--- src/rtl/alu_arb_pkg.sv ---
// alu_arb_pkg: shared types for the ALU command arbiter.
// Command word layout is {op, addr1, addr2, addr3}, three bits per field.
package alu_arb_pkg;

    localparam int CMD_W = 12;

    typedef enum logic [2:0] {
        ADD = 3'b000,
        SUB = 3'b001,
        AND = 3'b011,
        CAS = 3'b111
    } op_t;

    typedef struct packed {
        op_t        op;
        logic [2:0] addr1;
        logic [2:0] addr2;
        logic [2:0] addr3;
    } alu_cmd_t;

    typedef enum logic [1:0] {
        IDLE  = 2'd0,
        ISSUE = 2'd1,
        WAIT  = 2'd2,
        RESP  = 2'd3
    } arb_state_t;

endpackage

--- src/rtl/alu_cmd_arbiter_rr_pick.sv ---
// rr_pick: combinational rotating-priority selector.
// Searches upward from ptr with wrap-around and returns the first set request
// as a one-hot grant, its index, and whether any request was present.
module rr_pick #(
    parameter int N = 4
) (
    input  logic [N-1:0]         req,
    input  logic [$clog2(N)-1:0] ptr,
    output logic [N-1:0]         grant,
    output logic [$clog2(N)-1:0] idx,
    output logic                 any
);

    localparam int IW = $clog2(N);

    // Two descending passes: the wrapped region below ptr first, then the region
    // at/above ptr, so a hit at/above ptr always overrides and the lowest index wins.
    always_comb begin
        grant = '0;
        idx   = '0;
        any   = 1'b0;
        for (int k = N - 1; k >= 0; k--) begin
            if (req[k] && (k < int'(ptr))) begin
                idx = IW'(k);
                any = 1'b1;
            end
        end
        for (int k = N - 1; k >= 0; k--) begin
            if (req[k] && (k >= int'(ptr))) begin
                idx = IW'(k);
                any = 1'b1;
            end
        end
        if (any) begin
            grant[idx] = 1'b1;
        end
    end

endmodule

--- src/rtl/alu_cmd_arbiter.sv ---
// alu_cmd_arbiter: round-robin arbiter giving NUM_REQ requesters atomic,
// one-at-a-time access to a shared ALU (IDLE -> ISSUE -> WAIT -> RESP).
// Optional WAIT watchdog is compiled in when ALU_ARB_TIMEOUT_EN is defined;
// otherwise WAIT is unbounded and rsp_err is tied low.
module alu_cmd_arbiter
    import alu_arb_pkg::*;
#(
    parameter int NUM_REQ        = 4,
    parameter int TIMEOUT_CYCLES = 64
) (
    input  logic                            clk,
    input  logic                            rst_n,
    input  logic [NUM_REQ-1:0]              req_valid,
    input  logic [NUM_REQ-1:0][CMD_W-1:0]   req_cmd,
    output logic [NUM_REQ-1:0]              req_ready,
    output logic [NUM_REQ-1:0]              rsp_valid,
    output logic                            rsp_err,
    output logic [CMD_W-1:0]                alu_cmd,
    output logic                            alu_run,
    input  logic                            alu_done,
    output logic                            busy,
    output logic [$clog2(NUM_REQ)-1:0]      owner
);

    localparam int IW = $clog2(NUM_REQ);

    arb_state_t         state;
    arb_state_t         state_next;
    logic [IW-1:0]      rr_ptr;
    logic [IW-1:0]      owner_q;
    alu_cmd_t           cmd_q;
    logic [NUM_REQ-1:0] pick_grant;
    logic [IW-1:0]      pick_idx;
    logic               pick_any;
    logic               timeout_hit;

    rr_pick #(
        .N (NUM_REQ)
    ) u_pick (
        .req   (req_valid),
        .ptr   (rr_ptr),
        .grant (pick_grant),
        .idx   (pick_idx),
        .any   (pick_any)
    );

`ifdef ALU_ARB_TIMEOUT_EN
    localparam int CNT_W = $clog2(TIMEOUT_CYCLES + 1);

    logic [CNT_W-1:0] wait_cnt;
    logic             err_q;

    assign timeout_hit = (state == WAIT) && (wait_cnt == CNT_W'(TIMEOUT_CYCLES - 1));
    assign rsp_err     = (state == RESP) && err_q;

    // Watchdog: count WAIT cycles from zero and remember whether WAIT was left by timeout;
    // a done arriving on the limit cycle takes precedence over the timeout.
    always_ff @(posedge clk or negedge rst_n) begin
        if (!rst_n) begin
            wait_cnt <= '0;
            err_q    <= 1'b0;
        end else begin
            case (state)
                ISSUE: begin
                    wait_cnt <= '0;
                    err_q    <= 1'b0;
                end
                WAIT: begin
                    wait_cnt <= wait_cnt + 1'b1;
                    err_q    <= timeout_hit && !alu_done;
                end
                default: ;
            endcase
        end
    end
`else
    assign timeout_hit = 1'b0;
    assign rsp_err     = 1'b0;
`endif

    assign alu_cmd = cmd_q;
    assign owner   = owner_q;

    // State register for the transaction sequencer.
    always_ff @(posedge clk or negedge rst_n) begin
        if (!rst_n) begin
            state <= IDLE;
        end else begin
            state <= state_next;
        end
    end

    // Next state and strobes; grants are only offered in IDLE and never while in reset.
    always_comb begin
        state_next = state;
        req_ready  = '0;
        rsp_valid  = '0;
        alu_run    = 1'b0;
        busy       = 1'b1;
        case (state)
            IDLE: begin
                busy = 1'b0;
                if (rst_n) begin
                    req_ready = pick_grant;
                end
                if (pick_any) begin
                    state_next = ISSUE;
                end
            end
            ISSUE: begin
                alu_run    = 1'b1;
                state_next = WAIT;
            end
            WAIT: begin
                if (alu_done || timeout_hit) begin
                    state_next = RESP;
                end
            end
            RESP: begin
                rsp_valid[owner_q] = 1'b1;
                state_next         = IDLE;
            end
            default: state_next = IDLE;
        endcase
    end

    // Capture the winner's command and index at acceptance, and rotate priority past the
    // owner once its response goes out so every active requester gets a turn.
    always_ff @(posedge clk or negedge rst_n) begin
        if (!rst_n) begin
            rr_ptr  <= '0;
            owner_q <= '0;
            cmd_q   <= '0;
        end else begin
            if ((state == IDLE) && pick_any) begin
                cmd_q   <= alu_cmd_t'(req_cmd[pick_idx]);
                owner_q <= pick_idx;
            end
            if (state == RESP) begin
                rr_ptr <= (owner_q == IW'(NUM_REQ - 1)) ? '0 : owner_q + 1'b1;
            end
        end
    end

endmodule

--- config.mk ---
export PLATFORM = ihp-sg13g2
export DESIGN_NAME = alu_cmd_arbiter
export DESIGN_NICKNAME = d
export VERILOG_FILES = /design/src/rtl/alu_arb_pkg.sv /design/src/rtl/alu_cmd_arbiter_rr_pick.sv /design/src/rtl/alu_cmd_arbiter.sv
export SDC_FILE = /design/constraint.sdc
export NUM_CORES = 1
export LEC_CHECK = 0
export ABC_AREA = 1
export BUFFER_PORTS_ARGS = -buffer_cell sg13g2_buf_2
export CORE_ASPECT_RATIO = 0.8
export CORE_UTILIZATION = 39
export CTS_BUF_LIST = sg13g2_buf_2 sg13g2_buf_4 sg13g2_buf_8
export DETAILED_ROUTE_END_ITERATION = 10
export GPL_ROUTABILITY_DRIVEN = 0
export PLACE_DENSITY = 0.68
export SLEW_MARGIN = 20
export SYNTH_ARGS = -nofsm -noshare
export SYNTH_HDL_FRONTEND = slang
export SYNTH_SLANG_ARGS = --single-unit
export TNS_END_PERCENT = 10
--- constraint.sdc ---
create_clock -name clk -period 1.2 [get_ports clk]
set_clock_uncertainty 0.05 [all_clocks]
set_input_delay 0.12 -clock clk [delete_from_list [all_inputs] [get_ports clk]]
set_output_delay 0.12 -clock clk [all_outputs]
set_load 0.02 [all_outputs]
==> results_dict.tcl, run 1 <==
set metrics [dict create \
    outcome "complete, but fails checks" \
    violations "setup timing" \
    clk_path_buf_depth 2 \
    synth_commonest_cells "39 x nand3_1, 21 x nand2_1, 21 x nor2_1" \
    dr.first_iter.drc_count 125 \
    fin_crit_ns 1.220 \
    setup_tns_ns -0.01954 \
    startpoint_type "register" \
    dp_hpwl_mm 5.756 \
    drv_fanout 0 \
    drt-pass1-iter-count 4 \
    worstMarginPinSlew_ns 0.2473 \
    cts_made_buffers 5 \
    cap_viol_max_count 0 \
    grt_max_degree 9 \
    synth_top_area_share_pct 34.66 \
    cts_tree "done" \
    finalMaxSlewViolations 0 \
    dp_slack_ns 0.02118 \
    fin_crit_sh_pct 101.6 \
    totalPowerFinal_mw 3.390 \
    dieArea_mm2 0.01344 \
    coreArea_mm2 0.006107 \
    ys_types 24 \
    hold_viol 0 \
    nNetsFinal 358 \
    path_max_fanout 8 \
    p_leak_nw 184.0 \
    syn_nets 251 \
    grt_pass1_wl_mm 10.63 \
    rsz0062_at_grt "true" \
    wl_per_cell_um 22.82 \
    dp.cells 287 \
    syn2layout_area_growth_pct 36.88 \
    first_global_vias 1669 \
    whs_ns 0.06113 \
    hold_class "in2reg" \
    clk_latency_ns 0.19 \
    yosys.area.top_type "dfrbpq_1" \
    die_y_um 107.2 \
    hold_buffers 0 \
    synth_ff_type "dfrbpq_1" \
    fmax_mhz 820.0 \
    n_antenna_cell 0 \
    drc_errors 0 \
    syn-mean-instance-area_um2 12.98 \
    vias_per_cell 5.221 \
    htree_levels 2 \
    io_buffers 78 \
    clk_pin_slew_worst_paths_ns 0.04 \
    relSlewSlack_pct 90.14 \
    instances_no_fill 303 \
    wirelength_mm 6.913 \
    worstPathRequired_ns 1.03 \
    synth-seq-cells 18 \
    setup_slack_ns -0.01954 \
    die_x_um 125.3 \
    root_buffer "buf_4" \
    crit_type "reg2out" \
    ir_worst_vdd_v 0.01316 \
    yosysSeqAreaShare_pct 34.66 \
    synth.most_common_cell "nand3_1" \
    end_kind "output port" \
    drive_gt1_share_pct 43.56 \
    track_usage_pct 7.248 \
    netlist_area_mm2 0.002544 \
    rows 18 \
    powerDensity_mw_per_mm2 973.7 \
    taps 0 \
    start_util_pct 41.65 \
    antenna_found_initial 0 \
    ios 80 \
    yosys_warnings 1 \
    grt.overflow.total 0 \
    synth_area_leaders "dfrbpq_1 35%, nand3_1 14%, nand2_2 6.8%, nand2_1 6.0%, nor2_1 6.0%" \
    clock-sinks 18 \
    antenna_left 0 \
    cp.arrival_ns 1.05 \
    setup_viol 1 \
    syn_inst 196 \
    via_count 1582 \
]
-- layout by cell type (no fill, tap or decap) --
master and instances:
inv_1 14, nor3_2 3, and4_1 1, nor4_1 1
tielo 1, inv_2 2, a21oi_2 2, buf_1 24
nor3_1 2, nor2_1 21, nand4_1 12, buf_8 1
nand3_1 39, nand2_2 16, nand2b_1 13, dfrbpq_1 16
buf_4 7, nor2_2 4, buf_2 85, dfrbpq_2 2
nand2_1 21, nor2b_1 2, o21ai_1 1, nor2b_2 10
a21oi_1 3
-- registers in the layout, summed over array words and instances, names as in the netlist --
| register | count |
|---|---|
| alu_cmd | 12 |
| owner | 2 |
| rr_ptr | 2 |
| state | 2 |
-- final timing paths --
path                       startpoint           end  slack, ns  depth (start not counted)
max                         rr_ptr[1]  req_ready[0]      -0.02                          7
min                          alu_done      state[0]       0.06                          3
max reg2reg                 rr_ptr[1]    alu_cmd[4]       0.01                         12
min reg2reg                  owner[0]      owner[0]       0.27                          2
max in group asynchronous       rst_n    alu_cmd[7]       0.66                          2
min in group asynchronous       rst_n   alu_cmd[10]       0.13                          1
-- cells by family after synthesis --
logic type      synth area share (%)
simple gates                   53.00
buf+inv                        9.700
flops                          34.66
compound gates                 2.354
other cells                   0.2853
-- critical path: stages (launching register included) --
cell and delay, ns:
dfrbpq_2 0.21, nand2_2 0.07, a21oi_2 0.08, nand2_2 0.07, nand2_2 0.05, buf_4 0.12, and4_1 0.16, buf_2 0.10
-- final cells by class --
| class | instances | area [um2] |
|---|---|---|
| timing repair buffer | 112 | 997.9 |
| fill | 359 | 2625 |
| clock buffer | 5 | 72.58 |
| inverter | 14 | 79.83 |
| sequential | 18 | 885.4 |
| multi-input combinational | 151 | 1428 |
| clock inverter | 2 | 10.89 |
| tie | 1 | 7.258 |
-- report_power, final --
group	internal (mW)	total [mW]	switching, mW
Sequential	1.23	1.35	0.118
Clock	0.158	0.302	0.144
Combinational	0.789	1.74	0.946
Total	2.18	3.39	1.21
-- repair_timing --
action | 4_1_cts | 5_1_grt
setup endpoints to repair | 4 | 16
pin swaps | 2 | 3
cloned | 0 | 0
gates resized for setup | 8 | 2
setup buffers | 3 | 7
-- layer usage --
metal | global-route usage (%) | vias to the layer above | wire length [um]
Metal5 | 0 | - | 0
Metal2 | 17.21 | 687 | 3508
Metal3 | 12.30 | 21 | 3295
Metal4 | 0.2240 | 0 | 109
Metal1 | - | 874 | -
-- through the flow --
stage                     utilization (%)  area, um2
after floorplan                         -       2544
after global placement              53.83       3288
after detailed placement            53.83       3288
after CTS                           56.12       3427
after global routing                57.01       3482
final                               57.01       3482
Note: power is estimated with default switching activity, not from simulation.
==> run 2: changes to the inputs <==
Settings changed: CTS_BUF_LIST sg13g2_buf_2 sg13g2_buf_4 sg13g2_buf_8 to sg13g2_buf_8, SETUP_SLACK_MARGIN from default to 0.3.
==> run 2 against run 1 <==
Net effect: the run still ends with setup timing unresolved; combinational power increased by 7%; first-iteration DRC count decreased by 50%; via count decreased by 3.0%; sequential share of layout area decreased by 0.89 points; global-route usage about the same; maximum frequency increased by 0.65%; critical path type unchanged; critical endpoint is now req_ready[3]; highest routed layer unchanged.
==> results_dict.tcl, run 2 (synthesis gave the netlist of run 1 again) <==
set metrics [dict create \
    coreArea_mm2 0.006107 \
    n_antenna_cell 0 \
    fin_crit_ns 1.212 \
    antenna_left 0 \
    final_cell_area_mm2 0.003609 \
    cap_viol_max_count 0 \
    nNetsFinal 354 \
    cts_made_buffers 5 \
    outcome "complete, but fails checks" \
    syn2layout_area_growth_pct 41.87 \
    start_util_pct 41.65 \
    first_global_vias 1679 \
    powerDensity_mw_per_mm2 1028 \
    wl_metal2_mm 3.737 \
    clk_pin_slew_worst_paths_ns 0.03 \
    dp_hpwl_mm 5.813 \
    worstMarginPinSlew_ns 0.2371 \
    die_y_um 107.2 \
    dp_slack_ns 0.05557 \
    crit_type "reg2out" \
    largest_reg_flops 12 \
    grt_pass1_wl_mm 10.61 \
    p_leak_nw 178.2 \
    io_buffers 78 \
    wirelength_mm 7.069 \
    track_usage_pct 7.295 \
    fin_util_pct 59.09 \
    mostFrequentLayoutCells "84 x buf_2, 39 x nand3_1, 19 x nand2_1, 18 x nand2_2, 16 x dfrbpq_1" \
    totalPowerFinal_mw 3.711 \
    rsz0062_at_grt "true" \
    whs_ns 0.1064 \
    drt-pass1-iter-count 4 \
    hold_class "in2reg" \
    cts_tree "done" \
    violations "setup timing" \
    hold_viol 0 \
    taps 0 \
    cp.arrival_ns 1.04 \
    antenna_found_initial 0 \
    layout_commonest_cell "buf_2" \
    die_x_um 125.3 \
    htree_levels 2 \
    rows 18 \
    setup_viol 1 \
    setup_slack_ns -0.01167 \
    placed_area_mm2 0.003342 \
    drive_gt1_share_pct 49.33 \
    fmax_mhz 825.3 \
    grt.overflow.total 0 \
    fin_crit_sh_pct 101.0 \
    ios 80 \
    finalMaxSlewViolations 0 \
    wl_per_cell_um 23.56 \
    dp.cells 285 \
    worstPathRequired_ns 1.03 \
    path_max_fanout 5 \
    wl_metal3_mm 3.280 \
    drv_fanout 0 \
    dieArea_mm2 0.01344 \
    via_count 1534 \
    setup_tns_ns -0.01167 \
    end_kind "output port" \
    vias_per_cell 5.113 \
    top_layer_used "Metal4" \
    clk_latency_ns 0.14 \
    hold_buffers 0 \
    ir_worst_vdd_v 0.01806 \
    relSlewSlack_pct 90.54 \
    drc_errors 0 \
    clock-sinks 18 \
    startpoint_type "register" \
    root_buffer "buf_8" \
    n_fill_cell 359 \
    grt_max_degree 9 \
    clk_path_buf_depth 2 \
    wl_metal4_um 52 \
    instances_no_fill 300 \
    dr.first_iter.drc_count 63 \
]
==> run 2: cell count changes in the layout (fill, tap and decap cells not counted), moves of 2 or more <==
cell and delta:
buf_4 -2, buf_1 -9, inv_2 +2, buf_8 +8, nor2_1 -6, nor2_2 +6
nand2_1 -2, nand2_2 +2
==> run 2: repair_timing <==
action / CTS / global route
resized for setup: 9 / 6
setup buffers: 7 / 0
pin swaps: 2 / 3
endpoints found under the setup margin: 21 / 23
==> run 2: worst max-delay path, cell delays in order, from the launching register on <==
cell	delay, ns
dfrbpq_2	0.21
nand2_2	0.08
inv_2	0.03
nand3_1	0.10
nand2_2	0.06
nand2_2	0.12
buf_8	0.12
nor3_2	0.07
buf_2	0.12
==> run 2: path summary, 6_finish.rpt <==
check	cells past startpoint	from	slack [ns]	to
worst min register to register	2	owner[0]	0.27	owner[0]
worst min-delay path	3	alu_done	0.11	state[0]
min in group asynchronous	1	rst_n	0.17	alu_cmd[3]
worst max-delay path	8	rr_ptr[1]	-0.01	req_ready[3]
max in group asynchronous	2	rst_n	0.62	alu_cmd[5]
worst max register to register	10	rr_ptr[1]	0	alu_cmd[7]
==> run 2: final cells by class <==
type                            count  area [um2]  share of cell area, %
Multi-Input combinational cell    151        1461                  40.47
Sequential cell                    18       885.4                  24.53
Timing Repair Buffer              108        1038                  28.76
Tie cell                            1       7.258                 0.2011
Clock buffer                        5       117.9                  3.268
Inverter                           14       83.46                  2.313
Clock inverter                      3       16.33                 0.4525
==> run 2: layer usage <==
layer	vias to the layer above	track usage (%)
Metal1	868	-
Metal3	14	12.32
Metal2	652	17.63
Metal5	-	0
Metal4	0	0
==> run 2: where the power goes <==
part	switching [mW]	internal (mW)
combinational	0.979	0.877
clock	0.177	0.314
sequential	0.126	1.24
==> run 3: changes to the inputs <==
Settings changed: GPL_TIMING_DRIVEN from default to 0.
Clock period 1.2 ns to 1.3 ns, I/O delays scaled along.
==> run 3 against run 2 <==
Net effect: the run still ends with setup timing unresolved; critical endpoint is now req_ready[1]; core utilization increased by 5.9 points; non-clock buffer count increased by 16; register-to-register slack lost 0.02 ns; sequential power down 7%; hold slack improved by 0.022 ns; via count rose by 7.5%; critical path type unchanged.
==> results_dict.tcl, run 3 (synthesis gave the netlist of run 1 again) <==
set metrics [dict create \
    largest_reg_flops 12 \
    dieArea_mm2 0.01344 \
    htree_levels 2 \
    totalPowerFinal_mw 3.758 \
    hold_viol 0 \
    reg2reg_slack_ns -0.02 \
    path_max_fanout 5 \
    grt_pass1_wl_mm 11.40 \
    fin_crit_sh_pct 105.8 \
    max_stage_delay_ns 0.21 \
    die_y_um 107.2 \
    worstPathRequired_ns 1.12 \
    via_count 1649 \
    setup_viol 7 \
    fmax_mhz 727.0 \
    setup_slack_ns -0.07554 \
    rows 18 \
    track_usage_pct 7.917 \
    grt.overflow.total 0 \
    root_buffer "buf_8" \
    powerDensity_mw_per_mm2 946.7 \
    path_cells "nand2_2 -> buf_1 -> a21oi_2 -> nand2_2 -> nand2_2 -> buf_8 -> buf_16 -> buf_16 -> buf_16 -> nand2_2 -> nor2_2 -> buf_8" \
    vias_per_cell 5.235 \
    nNetsFinal 370 \
    first_global_vias 1815 \
    wirelength_mm 7.445 \
    ios 80 \
    clk_path_buf_depth 2 \
    syn2layout_area_growth_pct 56.06 \
    n_antenna_cell 0 \
    grt_max_degree 9 \
    violations "setup timing" \
    ff2ff_path_depth 14 \
    rsz0062_at_grt "true" \
    path_buf_inv 6 \
    coreArea_mm2 0.006107 \
    clk_pin_slew_worst_paths_ns 0.02 \
    io_buffers 78 \
    startpoint_type "register" \
    outcome "complete, but fails checks" \
    crit_end "req_ready[1]" \
    r2r-start "rr_ptr[1]" \
    mostFrequentLayoutCells "86 x buf_2, 39 x nand3_1, 24 x nand2_2, 23 x buf_1, 15 x dfrbpq_1" \
    cp.arrival_ns 1.20 \
    dp_slack_ns -0.2296 \
    clk_latency_ns 0.14 \
    die_x_um 125.3 \
    drive_gt1_share_pct 52.70 \
    cap_viol_max_count 0 \
    final_cell_area_mm2 0.003970 \
    startpoint "rr_ptr[1]" \
    clock-sinks 18 \
    ir_worst_vdd_v 0.01546 \
    crit_type "reg2out" \
    dp_hpwl_mm 5.933 \
    layout_commonest_cell "buf_2" \
    wl_per_cell_um 23.63 \
    hold_buffers 0 \
    drc_errors 0 \
    hold_class "in2reg" \
    relSlewSlack_pct 91.52 \
    cts_made_buffers 5 \
    end_kind "output port" \
    antenna_found_initial 0 \
    cpMaxStageDelayCell "dfrbpq_2" \
    finalMaxSlewViolations 0 \
    placed_area_mm2 0.003418 \
    r2r_end "alu_cmd[0]" \
    path_common_cell "nand2_2" \
    fin_crit_ns 1.376 \
    start_util_pct 41.65 \
    crit_cells 12 \
    dr.first_iter.drc_count 69 \
    drv_fanout 0 \
    crit_family "buffers and inverters" \
    taps 0 \
    cts_tree "done" \
    worstMarginPinSlew_ns 0.2125 \
    drt-pass1-iter-count 4 \
    antenna_left 0 \
    p_leak_nw 164.5 \
]
-- run 3: area by class of cell --
class	instances	area (um2)
tie cells	1	7.258
flip-flops and latches	18	887.2
clock buffers	5	117.9
plain buffers	12	214.1
repair buffers	112	1156
multi-input cells	151	1495
fillers	345	2137
inverters	14	81.65
clock inverters	2	10.89
-- run 3: repair_timing --
action	CTS	global route
setup buffers	15	4
setup endpoints to repair	21	21
pin swaps	13	13
gates resized for setup	39	7
-- run 3: power by group --
group,internal (mW),switching [mW]
clock network,0.287,0.147
logic,1.05,1.01
registers,1.15,0.118
total,2.48,1.28
-- run 3: worst min path at each step --
stage / end / cells past startpoint / slack, ns / start
6_report: state[0] / 3 / 0.13 / alu_done
3_3_place_gp: state[0] / 3 / 0.27 / alu_done
3_5_place_dp: state[0] / 3 / 0.26 / alu_done
5_1_grt: state[0] / 3 / 0.15 / alu_done
4_1_cts: state[0] / 3 / 0.12 / alu_done
2_1_floorplan: alu_cmd[0] / 0 / 0.18 / rst_n
-- run 3: routing by layer --
| layer | wire length, um | GRT usage (%) | part of all wire, % | up-vias |
|---|---|---|---|---|
| Metal2 | 3769 | 18.37 | 51 | 730 |
| Metal1 | - | - | - | 900 |
| Metal3 | 3588 | 13.91 | 48 | 19 |
| Metal5 | 0 | 0 | 0 | - |
| Metal4 | 87 | 0 | 1.2 | 0 |
-- run 3: through the flow --
step / hold slack, ns / setup TNS (ns) / utilization [%] / std cells
after global routing: 0.1531 / -1.549 / 65.00 / 315
final: 0.1280 / -0.2410 / 65.00 / 315
after floorplan: 0.1770 / 0 / - / 196
after detailed placement: 0.2647 / -2.084 / 55.97 / 289
after CTS: 0.1175 / -0.4282 / 64.20 / 311
after global placement: 0.2670 / 0 / 54.19 / 274
-- run 3: worst min-delay path: stages --
cell	delay, ns
buf_2	0.06
nand3_1	0.05
nand2_1	0.05
